`config.mk`:
```
export PLATFORM = ihp-sg13g2
export DESIGN_NAME = counter_scheduler
export DESIGN_NICKNAME = d
export VERILOG_FILES = /design/src/rtl/counter_scheduler.sv
export SDC_FILE = /design/constraint.sdc
export NUM_CORES = 1
export LEC_CHECK = 0
export BUFFER_PORTS_ARGS = -buffer_cell sg13g2_buf_2
export CAP_MARGIN = 0
export CORE_ASPECT_RATIO = 1.5
export CORE_MARGIN = 24
export CORE_UTILIZATION = 48
export CTS_CLUSTER_DIAMETER = 200
export CTS_CLUSTER_SIZE = 8
export DETAILED_ROUTE_END_ITERATION = 8
export PLACE_DENSITY = 0.82
export SKIP_CTS_REPAIR_TIMING = 1
export SLEW_MARGIN = 20
export SYNTH_ARGS = -nofsm -noshare
export SYNTH_HDL_FRONTEND = slang
export SYNTH_SLANG_ARGS = --single-unit
```
`constraint.sdc`:
```
create_clock -name clock -period 1.15 [get_ports clock]
set_input_delay 0.0575 -clock clock [delete_from_list [all_inputs] [get_ports clock]]
set_output_delay 0.0575 -clock clock [all_outputs]
set_load 0.02 [all_outputs]
```
`src/rtl/counter_scheduler.sv`:
```
// Round-robin scheduler sharing one external load/count counter between NUM_REQ requesters.
// Optional abort-on-request-drop behaviour is enabled with `define COUNTER_SCHED_ABORT_EN.
module counter_scheduler #(
    parameter int unsigned NUM_REQ = 4,
    parameter int unsigned WIDTH   = 16
) (
    input  logic                     clock,
    input  logic                     reset,
    input  logic [NUM_REQ-1:0]       req,
    input  logic [NUM_REQ*WIDTH-1:0] req_start,
    input  logic [NUM_REQ*WIDTH-1:0] req_limit,
    output logic [NUM_REQ-1:0]       gnt,
    output logic [NUM_REQ-1:0]       done,
    output logic                     busy,
    output logic [WIDTH-1:0]         cnt_data_in,
    output logic                     cnt_load,
    output logic                     cnt_count,
    input  logic [WIDTH-1:0]         cnt_value
);

    localparam int unsigned PTR_W = (NUM_REQ > 1) ? $clog2(NUM_REQ) : 1;

    typedef enum logic [1:0] {
        IDLE = 2'd0,
        LOAD = 2'd1,
        RUN  = 2'd2,
        DONE = 2'd3
    } state_e;

    state_e             state_q, state_d;
    logic [PTR_W-1:0]   ptr_q, ptr_d;
    logic [PTR_W-1:0]   win_q, win_d;
    logic [NUM_REQ-1:0] gnt_q, gnt_d;
    logic [NUM_REQ-1:0] done_q, done_d;
    logic               busy_q, busy_d;
    logic [WIDTH-1:0]   data_in_q, data_in_d;
    logic               load_q, load_d;
    logic [WIDTH-1:0]   limit_q, limit_d;

    logic [WIDTH-1:0]   start_arr [NUM_REQ];
    logic [WIDTH-1:0]   limit_arr [NUM_REQ];
    logic [PTR_W-1:0]   win_idx;
    logic [PTR_W-1:0]   cand_idx;
    int unsigned        cand;
    logic               abort_c;

    always_comb begin
        for (int unsigned i = 0; i < NUM_REQ; i++) begin
            start_arr[i] = req_start[i*WIDTH +: WIDTH];
            limit_arr[i] = req_limit[i*WIDTH +: WIDTH];
        end
    end

    // First set request at or above the rr pointer, wrapping around.
    always_comb begin
        win_idx  = '0;
        cand     = 0;
        cand_idx = '0;
        for (int unsigned k = NUM_REQ; k > 0; k--) begin
            cand     = (32'(ptr_q) + k - 1) % NUM_REQ;
            cand_idx = PTR_W'(cand);
            if (req[cand_idx]) begin
                win_idx = cand_idx;
            end
        end
    end

`ifdef COUNTER_SCHED_ABORT_EN
    assign abort_c = ((state_q == LOAD) || (state_q == RUN)) && !req[win_q];
`else
    assign abort_c = 1'b0;
`endif

    // Counter advances until it reaches the latched terminal value.
    assign cnt_count = (state_q == RUN) && (cnt_value != limit_q) && !abort_c;

    always_comb begin
        state_d   = state_q;
        ptr_d     = ptr_q;
        win_d     = win_q;
        gnt_d     = gnt_q;
        done_d    = '0;
        busy_d    = busy_q;
        data_in_d = data_in_q;
        load_d    = 1'b0;
        limit_d   = limit_q;

        case (state_q)
            IDLE: begin
                if (|req) begin
                    state_d        = LOAD;
                    win_d          = win_idx;
                    gnt_d          = '0;
                    gnt_d[win_idx] = 1'b1;
                    data_in_d      = start_arr[win_idx];
                    limit_d        = limit_arr[win_idx];
                    load_d         = 1'b1;
                    busy_d         = 1'b1;
                    ptr_d          = PTR_W'((32'(win_idx) + 32'd1) % NUM_REQ);
                end
            end
            LOAD: begin
                state_d = RUN;
            end
            RUN: begin
                if (cnt_value == limit_q) begin
                    state_d       = DONE;
                    done_d[win_q] = 1'b1;
                end
            end
            DONE: begin
                state_d = IDLE;
                gnt_d   = '0;
                busy_d  = 1'b0;
            end
            default: begin
                state_d = IDLE;
                gnt_d   = '0;
                busy_d  = 1'b0;
            end
        endcase

        // A dropped request ends its interval silently; the counter keeps its value.
        if (abort_c) begin
            state_d = IDLE;
            gnt_d   = '0;
            busy_d  = 1'b0;
            done_d  = '0;
        end
    end

    always_ff @(posedge clock or negedge reset) begin
        if (!reset) begin
            state_q   <= IDLE;
            ptr_q     <= '0;
            win_q     <= '0;
            gnt_q     <= '0;
            done_q    <= '0;
            busy_q    <= 1'b0;
            data_in_q <= '0;
            load_q    <= 1'b0;
            limit_q   <= '0;
        end else begin
            state_q   <= state_d;
            ptr_q     <= ptr_d;
            win_q     <= win_d;
            gnt_q     <= gnt_d;
            done_q    <= done_d;
            busy_q    <= busy_d;
            data_in_q <= data_in_d;
            load_q    <= load_d;
            limit_q   <= limit_d;
        end
    end

    assign gnt         = gnt_q;
    assign done        = done_q;
    assign busy        = busy_q;
    assign cnt_data_in = data_in_q;
    assign cnt_load    = load_q;

endmodule

```
# Word level (Yosys, flattened, before mapping)
# Cells that the tools add are included.
[classes] addsub=9 order_cmp=9 eq_ne=7 reduce_logical=9 muxes=33 bitwise_logic=1
[op_table] operator="$bmux W16 S2" n=2
[op_table] operator="$mux W16" n=4
[op_table] operator="$lt A2 B3 Y1 const B" n=6
[op_table] operator="$eq A16 B16 Y1" n=1
[op_table] operator="$ne A16 B16 Y1" n=1
[op_table] operator="$mux W2" n=6
[op_table] operator="$mux W4" n=3
[op_table] operator="$mux W1" n=9
[op_table] operator="$bmux W1 S2" n=4
[op_table] operator="$pmux W2 S4" n=1
[op_table] operator="$pmux W4 S2" n=1
[op_table] operator="$sub A2 B1 Y2 const B" n=4
[op_table] operator="$add A2 B1 Y2 const B" n=3
[op_table] operator="$reduce_and A2 Y1" n=3
[op_table] operator="$add A2 B2 Y2 const B" n=2
[op_table] operator="$demux W1 S2" n=2
[op_table] operator="$eq A2 B2 Y1 const B" n=2
[op_table] operator="$ge A2 B1 Y1 const B" n=2
[op_table] operator="$reduce_or A4 Y1" n=1
[op_table] operator="$ge A3 B3 Y1 const B" n=1
[op_table] operator="$logic_and A1 B1 Y1" n=3
[op_table] operator="$not A2 Y3" n=1
[op_table] operator="$eq A2 B1 Y1 const B" n=1
[op_table] operator="$logic_not A2 Y1" n=1
[op_table] operator="other kinds (4)" n=4
[word_totals] wordCells=77 output_inout_bits=27 reg_bits=48 inputBits=150

# Longest topological paths before layout
# Gate-level depths: netlist of run 1.
[logic_depth] depth_word=14 depth_mapped=9 ltp_nobuf=6

# Worst setup path after synthesis of run 1
# No wires, ideal clock.
[synth_timing] kind="register to register" from="register ptr_q[1]" to="register data_in_q[0] (netlist: cnt_data_in[0])" path_slack_ns=0.085 synth_period_minus_slack_ns=1.065 setup_time_ns=0.128 t_arrival_ns=0.937 path_stages_with_launch=9 cell_sequence="dfrbpq_1 -> buf_16 -> nand2_1 -> a221oi_1 -> or2_1 -> buf_1 -> buf_1 -> o21ai_1 -> a22oi_1"
[synth_between] elab_chain_cells=12 elab_cells_between_ends=24
[synth_lines] element="start, declared" line="31" rtl="logic [PTR_W-1:0] ptr_q, ptr_d;"
[synth_lines] element="start signal, assigned" line="145" rtl="ptr_q <= ptr_d;"
[synth_lines] element="$add A2 B1 Y2" line="60" rtl="cand = (32'(ptr_q) + k - 1) % NUM_REQ;"
[synth_lines] element="$sub A2 B1 Y2" line="60"
[synth_lines] element="$bmux W1 S2" line="62" rtl="if (req[cand_idx]) begin"
[synth_lines] element="$mux W1 (implied by the code)" line="62"
[synth_lines] element="$mux W2 (3 in a row)" line="62"
[synth_lines] element="$mux W2 *" line="62"
[synth_lines] element="$not A2 Y3 (implied by the code) *" line="95" rtl="data_in_d = start_arr[win_idx];"
[synth_lines] element="$bmux W16 S2 *" line="95"
[synth_lines] element="$mux W16 (implied by the code) * (2 in a row)" line="95"
[synth_lines] element="end signal, assigned" line="150" rtl="data_in_q <= data_in_d;"
[synth_lines] element="end, declared" line="36" rtl="logic [WIDTH-1:0] data_in_q, data_in_d;"
# Every way passes the cells marked *; elsewhere a longest branch is shown, timed or not. The select of a mux whose other input is x is not followed.
# A chain may end at the register's enable or synchronous reset.

# Worst setup path after layout of run 1
[layout_timing] from="register ptr_q[0]" to="register limit_q[15]"
[layout_between] elab_chain_cells=12 elab_cells_between_ends=24
[layout_lines] element="$add A2 B1 Y2" line="60"
[layout_lines] element="$sub A2 B1 Y2" line="60"
[layout_lines] element="$bmux W1 S2" line="62"
[layout_lines] element="$mux W1 (implied by the code)" line="62"
[layout_lines] element="$mux W2 (3 in a row)" line="62"
[layout_lines] element="$mux W2 *" line="62"
[layout_lines] element="$not A2 Y3 (implied by the code) *" line="96" rtl="limit_d = limit_arr[win_idx];"
[layout_lines] element="$bmux W16 S2 *" line="96"
[layout_lines] element="$mux W16 (implied by the code) * (2 in a row)" line="96"
[layout_lines] element="end signal, assigned" line="152" rtl="limit_q <= limit_d;"
[layout_lines] element="end, declared" line="38" rtl="logic [WIDTH-1:0] limit_q, limit_d;"
# Marks and branches as above.

==> reports/metrics.json, run 1 <==
{
  "startpoint_type": {"value": "flop"},
  "wl_per_cell": {"value": 30.1, "unit": "um"},
  "wire_length_of_the_first_global_routing_pass": {"value": 26800, "unit": "um"},
  "timing.critical_path.arrival": {"value": 1.34, "unit": "ns"},
  "antenna-diode-count": {"value": 0},
  "grt-ovfl-total": {"value": 0},
  "groute.usage.overall": {"value": 9.81, "unit": "%"},
  "synthesized_net_count": {"value": 551},
  "outcome": {"value": "complete, but fails checks"},
  "grt_start_max_net_pins": {"value": 9},
  "totalNegativeSetupSlack": {"value": -1.25, "unit": "ns"},
  "min_period": {"value": 1.23, "unit": "ns"},
  "report.final.hold_viol_count": {"value": 0},
  "antenna_found_initial": {"value": 0},
  "syn_area": {"value": 0.00575, "unit": "mm2"},
  "setup_viol_count_final": {"value": 32},
  "place.detailed.instances": {"value": 612},
  "finish.net_count": {"value": 789},
  "path_common_cell": {"value": "a221oi_1"},
  "portBuffers": {"value": 176},
  "root_buffer": {"value": "buf_4"},
  "layout.cells.most_common": {"value": "buf_2"},
  "crit_path_kind": {"value": "reg2reg"},
  "critPathMaxFanout": {"value": 8},
  "die_w": {"value": 137, "unit": "um"},
  "postSynthCellCount": {"value": 401},
  "finish.cell_count_without_fillers": {"value": 637},
  "io_pins": {"value": 177},
  "cp_cell_sequence": {"value": "nand2b_2 -> a221oi_1 -> nor2_2 -> buf_8 -> buf_16 -> a221oi_1 -> a22oi_1"},
  "max_freq": {"value": 813, "unit": "MHz"},
  "clkSinkCount": {"value": 48},
  "worst_path_largest_cell_delay": {"value": 0.23, "unit": "ns"},
  "timing.max_slew.rel_slack": {"value": 90.3, "unit": "%"},
  "cp.required": {"value": 1.26, "unit": "ns"},
  "dp_hpwl": {"value": 16000, "unit": "um"},
  "yosysWarningCount": {"value": 1},
  "core_area": {"value": 0.0115, "unit": "mm2"},
  "drt-vias-per-instance": {"value": 6.12},
  "clock_slew_at_the_register_clock_pins_of_the_worst_setup_and_hold_paths": {"value": 0.05, "unit": "ns"},
  "clock_latency_on_the_worst_skew_pair": {"value": 0.23, "unit": "ns"},
  "length_of_the_first_detailed_routing_pass_in_iterations": {"value": 5},
  "detail_route.iter0.violations": {"value": 376},
  "pin_slew_with_the_least_headroom_to_its_limit": {"value": 0.244, "unit": "ns"},
  "cap_viol_max_count": {"value": 0},
  "power.static_leakage": {"value": 0.262, "unit": "uW"},
  "clockBufferDepth": {"value": 2},
  "drt.antenna.violating_nets": {"value": 0},
  "fanout_violations": {"value": 0},
  "fin_util": {"value": 73.0, "unit": "%"},
  "power": {"value": 8180, "unit": "uW"},
  "crit_path_end_kind": {"value": "flop"},
  "worst_clock_skew": {"value": 0.00800, "unit": "ns"},
  "cts-buffers-inserted": {"value": 9},
  "htreeDepth": {"value": 3},
  "critPathSlowestCell": {"value": "a221oi_1"},
  "yosys_register_bits": {"value": 48},
  "tritoncts_clock_tree": {"value": "built"},
  "rows": {"value": 34},
  "route.vias.total": {"value": 3898},
  "areaGrowthSynthToFinish": {"value": 45.5, "unit": "%"},
  "die_y": {"value": 182, "unit": "um"},
  "mostFrequentLayoutCells": {"value": "buf_2 (197), inv_1 (74), dfrbpq_1 (46)"},
  "dp_slack": {"value": -0.232, "unit": "ns"},
  "setup_repair_after_global_routing_missed_its_margin": {"value": "yes"},
  "remaining_drc_errors": {"value": 0},
  "num_tap_cells": {"value": 0},
  "syn_avg_cell_area": {"value": 14.3, "unit": "um2"},
  "p_per_area": {"value": 977, "unit": "mW/mm2"},
  "path_category_of_the_worst_min_delay_check": {"value": "in2reg"},
  "yosys.cell_types.count": {"value": 27},
  "post-route-worst-setup-slack": {"value": -0.0808, "unit": "ns"},
  "filler_cell_count": {"value": 538},
  "grt_pass1_vias": {"value": 3708},
  "power.ir.vdd_worst": {"value": 8.95, "unit": "mV"},
  "drive_gt1_share": {"value": 40.5, "unit": "%"},
  "sum_of_routed_wire_length_over_all_layers": {"value": 19200, "unit": "um"},
  "fraction_of_the_yosys_area_taken_by_sequential_cells": {"value": 40.9, "unit": "%"},
  "floorplan.initialDensity": {"value": 50.1, "unit": "%"},
  "finalCritPeriodShare": {"value": 107, "unit": "%"},
  "design.die.area": {"value": 0.0250, "unit": "mm2"},
  "failing_checks": {"value": "negative setup slack"},
  "finalMaxSlewViolations": {"value": 0},
  "globalplace.congestion": {"value": 0.600}
}
-- layout make-up --
type	instances	area (um2)	area share, %
Sequential cell	48	2360	28.1
Clock buffer	9	131	1.56
Multi-Input combinational cell	242	2740	32.7
Inverter	75	421	5.03
Timing Repair Buffer	263	2730	32.6
-- flip-flops by register name (all words and copies together) (netlist names) --
signal       count
busy             1
cnt_data_in     16
cnt_load         1
done             4
gnt              4
limit_q         16
ptr_q            2
state_q          2
win_q            2
-- power by group --
part / switching, uW / internal, uW
clock: 356 / 288
sequential: 303 / 3290
combinational: 2030 / 1910
-- cell families (layout without fill, tap and decap cells) --
family                 Yosys count  after routing  share of synthesized area (%)
buffers and inverters          111            347                           13.1
AND/OR/NAND/NOR                 79             79                           14.4
AO/OA/AOI/OAI                  146            146                           27.4
flip-flops                      48             48                           40.9
XOR/XNOR                        17             17                           4.29
-- worst max-delay path, delay by kind of cell, from the launching register on --
kind                   cells  cell delay, ns
buffers and inverters      2            0.19
DFF                        1            0.20
AOI/OAI and AO/OA          3            0.48
and+or+nand+nor            2            0.23
-- per-stage QoR --
step | cell area [um2] | hold slack [ns]
2_1_floorplan | 5750 | 0.155
3_3_place_gp | 7770 | 0.252
3_5_place_dp | 7770 | 0.261
4_1_cts | 7900 | 0.0434
5_1_grt | 8370 | 0.0395
6_report | 8370 | 0.0580
-- worst paths after layout --
| path | startpoint | endpoint | slack, ns | depth (start not counted) |
|---|---|---|---|---|
| min in group asynchronous | reset | cnt_data_in[11] | 0.08 | 1 |
| setup reg to reg | ptr_q[0] | limit_q[15] | -0.08 | 7 |
| hold / removal | req_start[53] | cnt_data_in[5] | 0.06 | 3 |
| hold reg to reg | win_q[1] | done[1] | 0.29 | 1 |
| max in group asynchronous | reset | limit_q[11] | 0.68 | 3 |
| setup / recovery | ptr_q[0] | limit_q[15] | -0.08 | 7 |
-- routing by layer --
metal / global-route usage [%] / part of all wire, % / vias to the layer above / wire, um
Metal2: 27.6 / 56 / 1777 / 10700
Metal3: 13.1 / 38 / 186 / 7210
Metal1: - / - / 1931 / -
Metal4: 0.421 / 6.6 / 4 / 1260
Metal5: 0 / 0.13 / - / 24
-- synthesized netlist by cell type (all sizes together) --
library cell / count / area, um2
xnor2: 16 / 232
dfrbpq: 48 / 2350
nand4: 6 / 65.3
and3: 33 / 419
xor2: 1 / 14.5
or2: 3 / 27.2
buf: 36 / 330
inv: 75 / 421
nor2b: 2 / 18.1
a22oi: 32 / 347
nand3: 4 / 36.3
or3: 1 / 12.7
nor2: 4 / 29.0
nand3b: 1 / 12.7
a221oi: 35 / 508
nand2: 12 / 87.1
nor4: 1 / 10.9
a21o: 1 / 12.7
and2: 1 / 9.07
nand2b: 5 / 45.4
a21oi: 36 / 327
nor3: 6 / 54.4
o21ai: 42 / 381
Power figures use the tool's default switching activity.
==> run 2: changes to the inputs <==
--- a/config.mk
+++ b/config.mk
@@ -15,6 +15,7 @@
 export DETAILED_ROUTE_END_ITERATION = 8
 export PLACE_DENSITY = 0.82
 export SKIP_CTS_REPAIR_TIMING = 1
+export SKIP_LAST_GASP = 1
 export SLEW_MARGIN = 20
 export SYNTH_ARGS = -nofsm -noshare
 export SYNTH_HDL_FRONTEND = slang
==> reports/metrics.json, run 2 (synthesis results as in run 1) <==
{
  "outcome": {"value": "complete, but fails checks"},
  "failing_checks": {"value": "negative setup slack"},
  "io_pins": {"value": 177},
  "clkSinkCount": {"value": 48},
  "regToRegSetupSlack": {"value": -0.05, "unit": "ns"},
  "timing.rr.start": {"value": "ptr_q[1]"},
  "mostFrequentLayoutCells": {"value": "buf_2 (197), inv_1 (74), dfrbpq_1 (46)"},
  "floorplan.initialDensity": {"value": 50.1, "unit": "%"},
  "antenna_found_initial": {"value": 0},
  "core_area": {"value": 0.0115, "unit": "mm2"},
  "root_buffer": {"value": "buf_4"},
  "num_tap_cells": {"value": 0},
  "p_per_area": {"value": 977, "unit": "mW/mm2"},
  "startpoint_type": {"value": "flop"},
  "timing.rr.end": {"value": "limit_q[0]"},
  "grt_start_max_net_pins": {"value": 9},
  "die_w": {"value": 137, "unit": "um"},
  "die_y": {"value": 182, "unit": "um"},
  "detail_route.iter0.violations": {"value": 353},
  "clock_slew_at_the_register_clock_pins_of_the_worst_setup_and_hold_paths": {"value": 0.05, "unit": "ns"},
  "pin_slew_with_the_least_headroom_to_its_limit": {"value": 0.255, "unit": "ns"},
  "rows": {"value": 34},
  "cts-buffers-inserted": {"value": 9},
  "placement.cell_area": {"value": 0.00777, "unit": "mm2"},
  "timing.critical_path.arrival": {"value": 1.30, "unit": "ns"},
  "worst_r2r_path_depth": {"value": 7},
  "finalMaxSlewViolations": {"value": 0},
  "drive_gt1_share": {"value": 40.0, "unit": "%"},
  "length_of_the_first_detailed_routing_pass_in_iterations": {"value": 5},
  "grt-ovfl-total": {"value": 0},
  "groute.layer.metal4.usage": {"value": 0.421, "unit": "%"},
  "finish.net_count": {"value": 789},
  "cap_viol_max_count": {"value": 0},
  "global_route.usage.metal3": {"value": 13.1, "unit": "%"},
  "fanout_violations": {"value": 0},
  "globalplace.congestion": {"value": 0.600},
  "antenna-diode-count": {"value": 0},
  "min_period": {"value": 1.20, "unit": "ns"},
  "report.final.hold_viol_count": {"value": 0},
  "setup_repair_after_global_routing_missed_its_margin": {"value": "yes"},
  "drt-vias-per-instance": {"value": 6.14},
  "design.die.area": {"value": 0.0250, "unit": "mm2"},
  "portBuffers": {"value": 176},
  "areaGrowthSynthToFinish": {"value": 44.7, "unit": "%"},
  "htreeDepth": {"value": 3},
  "grt_pass1_vias": {"value": 3708},
  "cp_cell_sequence": {"value": "buf_8 -> and2_1 -> a21oi_1 -> o21ai_1 -> buf_4 -> a221oi_1 -> a22oi_1"},
  "wire_length_of_the_first_global_routing_pass": {"value": 26800, "unit": "um"},
  "grt_most_used_layer": {"value": "Metal2"},
  "max_freq": {"value": 830, "unit": "MHz"},
  "worst_path_largest_cell_delay": {"value": 0.27, "unit": "ns"},
  "critPathMaxFanout": {"value": 7},
  "post-route-worst-setup-slack": {"value": -0.0548, "unit": "ns"},
  "finish.cell_count_without_fillers": {"value": 637},
  "remaining_drc_errors": {"value": 0},
  "timing.max_slew.rel_slack": {"value": 89.8, "unit": "%"},
  "crit_path_kind": {"value": "reg2reg"},
  "route.vias.total": {"value": 3911},
  "layout.cell_area.non_filler": {"value": 0.00833, "unit": "mm2"},
  "place.detailed.instances": {"value": 612},
  "groute.usage.overall": {"value": 9.81, "unit": "%"},
  "finalCritPeriodShare": {"value": 105, "unit": "%"},
  "setup_viol_count_final": {"value": 21},
  "dp_slack": {"value": -0.232, "unit": "ns"},
  "clockBufferDepth": {"value": 2},
  "critPathSlowestCell": {"value": "dfrbpq_2"},
  "dp_hpwl": {"value": 16000, "unit": "um"},
  "layout.cells.most_common": {"value": "buf_2"},
  "holdCritStartpoint": {"value": "req_start[53]"},
  "drt.antenna.violating_nets": {"value": 0},
  "cp.required": {"value": 1.24, "unit": "ns"},
  "tritoncts_clock_tree": {"value": "built"},
  "path_category_of_the_worst_min_delay_check": {"value": "in2reg"},
  "gr_metal2_demand_resource": {"value": 27.6, "unit": "%"},
  "power.ir.vdd_worst": {"value": 8.93, "unit": "mV"},
  "wl_per_cell": {"value": 30.0, "unit": "um"},
  "sum_of_routed_wire_length_over_all_layers": {"value": 19100, "unit": "um"},
  "min_to": {"value": "cnt_data_in[5]"},
  "crit_path_end_kind": {"value": "flop"},
  "fin_util": {"value": 72.6, "unit": "%"},
  "power.static_leakage": {"value": 0.264, "unit": "uW"},
  "holdPathStages": {"value": 3},
  "clock_latency_on_the_worst_skew_pair": {"value": 0.23, "unit": "ns"},
  "worst_clock_skew": {"value": 0.00827, "unit": "ns"}
}
-- run 2: cell types whose count changed in the layout (fill, tap and decap cells not counted) --
cell | before | now
nor3_2 | 4 | 2
buf_8 | 17 | 18
buf_4 | 24 | 23
buf_16 | 2 | 1
nor3_1 | 2 | 4
buf_1 | 32 | 33
-- run 2: final cells by class --
| class | instances | area [um2] |
|---|---|---|
| fillers | 541 | 3150 |
| multi-input cells | 242 | 2720 |
| inverters | 75 | 421 |
| flip-flops and latches | 48 | 2360 |
| repair buffers | 263 | 2700 |
| clock buffers | 9 | 131 |
-- run 2: how the worst max path moves through the flow --
stage	from	endpoint	cells after the start
after CTS	limit_q[14]	done[3]	5
final	ptr_q[1]	limit_q[0]	7
after global routing	limit_q[2]	done[0]	6
after global placement	limit_q[14]	done[3]	5
after detailed placement	limit_q[14]	done[3]	5
after floorplan	ptr_q[1]	cnt_data_in[0]	8
-- run 2: layer usage --
metal   wire length, um  share of wire [%]
Metal5               53               0.28
Metal4             1240                6.5
Metal3             7140                 37
Metal2            10700                 56
-- run 2: stage by stage --
step | power [uW] | setup TNS [ns] | hold WS (ns)
after detailed placement | 7080 | -2.90 | 0.261
after global routing | 8610 | -3.32 | 0.0390
final | 8140 | -0.367 | 0.0563
after floorplan | 5670 | 0 | 0.155
after global placement | 6940 | -1.08 | 0.252
after CTS | 7710 | -3.76 | 0.0434
-- run 2: report_power, final --
group          switching, uW  internal (uW)
combinational           2020           1880
sequential               301           3290
clock                    357            288
total                   2680           5460
-- run 2: worst max-delay path: cells and delay by family (launching register included) --
family	cells	cell delay (ns)
DFF	1	0.27
buffers and inverters	2	0.28
AOI/OAI and AO/OA	4	0.45
and+or+nand+nor	1	0.08
==> run 3: changes to the inputs <==
--- a/config.mk
+++ b/config.mk
@@ -13,7 +13,7 @@
 export CTS_CLUSTER_DIAMETER = 200
 export CTS_CLUSTER_SIZE = 8
 export DETAILED_ROUTE_END_ITERATION = 8
-export PLACE_DENSITY = 0.82
+export PLACE_DENSITY = 0.91
 export SKIP_CTS_REPAIR_TIMING = 1
 export SKIP_LAST_GASP = 1
 export SLEW_MARGIN = 20
==> reports/metrics.json, run 3 (synthesis results as in run 1) <==
{
  "sum_of_routed_wire_length_over_all_layers": {"value": 20400, "unit": "um"},
  "placement.cell_area": {"value": 0.00773, "unit": "mm2"},
  "areaGrowthSynthToFinish": {"value": 48.1, "unit": "%"},
  "cap_viol_max_count": {"value": 0},
  "holdPathStages": {"value": 3},
  "pin_slew_with_the_least_headroom_to_its_limit": {"value": 0.258, "unit": "ns"},
  "critPathMaxFanout": {"value": 7},
  "filler_cell_count": {"value": 481},
  "worst_path_largest_cell_delay": {"value": 0.27, "unit": "ns"},
  "timing.critical_path.arrival": {"value": 1.34, "unit": "ns"},
  "holdCritStartpoint": {"value": "req_start[50]"},
  "power.ir.vdd_worst": {"value": 11.2, "unit": "mV"},
  "finalCritPeriodShare": {"value": 108, "unit": "%"},
  "setup_viol_count_final": {"value": 23},
  "length_of_the_first_detailed_routing_pass_in_iterations": {"value": 5},
  "detail_route.iter0.violations": {"value": 371},
  "antenna_found_initial": {"value": 0},
  "setup_repair_after_global_routing_missed_its_margin": {"value": "yes"},
  "place.detailed.instances": {"value": 610},
  "timing.rr.end": {"value": "limit_q[0]"},
  "core_area": {"value": 0.0115, "unit": "mm2"},
  "detail_route.wirelength.metal2": {"value": 11400, "unit": "um"},
  "global_route.usage.metal3": {"value": 12.5, "unit": "%"},
  "critPathSlowestCell": {"value": "dfrbpq_2"},
  "groute.usage.overall": {"value": 10.1, "unit": "%"},
  "path_category_of_the_worst_min_delay_check": {"value": "in2reg"},
  "report.final.hold_viol_count": {"value": 0},
  "cp_cell_sequence": {"value": "buf_8 -> and2_1 -> a21oi_2 -> o21ai_1 -> buf_2 -> a221oi_1 -> a22oi_1"},
  "crit_path_kind": {"value": "reg2reg"},
  "power.static_leakage": {"value": 0.264, "unit": "uW"},
  "totalNegativeSetupSlack": {"value": -0.575, "unit": "ns"},
  "clkSinkCount": {"value": 48},
  "regToRegSetupSlack": {"value": -0.09, "unit": "ns"},
  "dp_hpwl": {"value": 16400, "unit": "um"},
  "timing.rr.start": {"value": "ptr_q[1]"},
  "cts-buffers-inserted": {"value": 9},
  "groute.layer.metal4.usage": {"value": 0.604, "unit": "%"},
  "timing.max_slew.rel_slack": {"value": 89.7, "unit": "%"},
  "root_buffer": {"value": "buf_4"},
  "die_y": {"value": 182, "unit": "um"},
  "drt-vias-per-instance": {"value": 6.34},
  "grt_start_max_net_pins": {"value": 9},
  "metal3_wirelength": {"value": 7090, "unit": "um"},
  "finish.cell_count_without_fillers": {"value": 642},
  "wl_per_cell": {"value": 31.7, "unit": "um"},
  "fanout_violations": {"value": 0},
  "worst_r2r_path_depth": {"value": 7},
  "routed-wl-metal4": {"value": 1890, "unit": "um"},
  "portBuffers": {"value": 176},
  "post-route-worst-setup-slack": {"value": -0.0885, "unit": "ns"},
  "failing_checks": {"value": "negative setup slack"},
  "io_pins": {"value": 177},
  "tritoncts_clock_tree": {"value": "built"},
  "finish.net_count": {"value": 794},
  "die_w": {"value": 137, "unit": "um"},
  "design.die.area": {"value": 0.0250, "unit": "mm2"},
  "layout.cell_area.non_filler": {"value": 0.00852, "unit": "mm2"},
  "antenna-diode-count": {"value": 0},
  "wire_length_of_the_first_global_routing_pass": {"value": 27400, "unit": "um"},
  "globalplace.congestion": {"value": 0.565},
  "clockBufferDepth": {"value": 2},
  "drive_gt1_share": {"value": 41.6, "unit": "%"},
  "clock_slew_at_the_register_clock_pins_of_the_worst_setup_and_hold_paths": {"value": 0.05, "unit": "ns"},
  "htreeDepth": {"value": 3},
  "grt_most_used_layer": {"value": "Metal2"},
  "drt.antenna.violating_nets": {"value": 0},
  "remaining_drc_errors": {"value": 0},
  "num_tap_cells": {"value": 0},
  "outcome": {"value": "complete, but fails checks"},
  "route.vias.total": {"value": 4071},
  "worst_clock_skew": {"value": 0.00774, "unit": "ns"},
  "layout.cells.most_common": {"value": "buf_2"},
  "power": {"value": 8480, "unit": "uW"},
  "finalMaxSlewViolations": {"value": 0},
  "min_to": {"value": "cnt_data_in[2]"},
  "clock_latency_on_the_worst_skew_pair": {"value": 0.24, "unit": "ns"},
  "worst-path-buf-inv": {"value": 2},
  "mostFrequentLayoutCells": {"value": "buf_2 (193), inv_1 (73), o21ai_1 (42)"},
  "gr_metal2_demand_resource": {"value": 29.4, "unit": "%"},
  "grt_pass1_vias": {"value": 3663},
  "critical-path-top-delay-family": {"value": "compound AO/OA/AOI/OAI gates"},
  "rows": {"value": 34},
  "startpoint_type": {"value": "flop"},
  "cp.required": {"value": 1.25, "unit": "ns"},
  "crit_path_end_kind": {"value": "flop"},
  "floorplan.initialDensity": {"value": 50.1, "unit": "%"},
  "min_period": {"value": 1.24, "unit": "ns"},
  "max_freq": {"value": 807, "unit": "MHz"},
  "p_per_area": {"value": 996, "unit": "mW/mm2"},
  "grt-ovfl-total": {"value": 0}
}
run 3: how the worst max path moves through the flow:
stage                startpoint             end  slack (ns)  cells after the start
detailed placement  limit_q[14]         done[3]       -0.09                      5
global route           ptr_q[1]      limit_q[0]       -0.11                      7
floorplan              ptr_q[1]  cnt_data_in[0]        0.08                      8
global placement    limit_q[14]         done[2]       -0.07                      5
CTS                 limit_q[14]       cnt_count       -0.16                      5
finish                 ptr_q[1]      limit_q[0]       -0.09                      7
run 3: worst reg2reg max path: cells and delay by family, from the launching register on:
kind	cells	stage delay [ns]
compound gates	4	0.45
flops	1	0.27
simple gates	1	0.10
buf+inv	2	0.27
run 3: power breakdown:
group	internal [uW]	switching (uW)
Combinational	2030	2160
Clock	288	352
Sequential	3310	335
run 3: layer usage:
metal   share of wire (%)  vias up
Metal2                 56     1855
Metal5               0.11        -
Metal4                9.3        2
Metal3                 35      268
Metal1                  -     1946
run 3: final cells by class:
| cell class | instances | area, um2 | share of cell area [%] |
|---|---|---|---|
| timing repair buffer | 268 | 2830 | 33.2 |
| clock buffer | 9 | 131 | 1.53 |
| multi-input combinational | 242 | 2770 | 32.5 |
| inverter | 75 | 423 | 4.96 |
| sequential | 48 | 2370 | 27.8 |
run 3: through the flow:
stage,hold slack (ns),setup WS [ns],utilization [%]
after floorplan,0.155,0.0849,-
after global placement,0.252,-0.0738,67.4
after detailed placement,0.262,-0.0901,67.4
after CTS,0.0324,-0.162,68.5
after global routing,0.0347,-0.112,74.2
final,0.0417,-0.0885,74.2
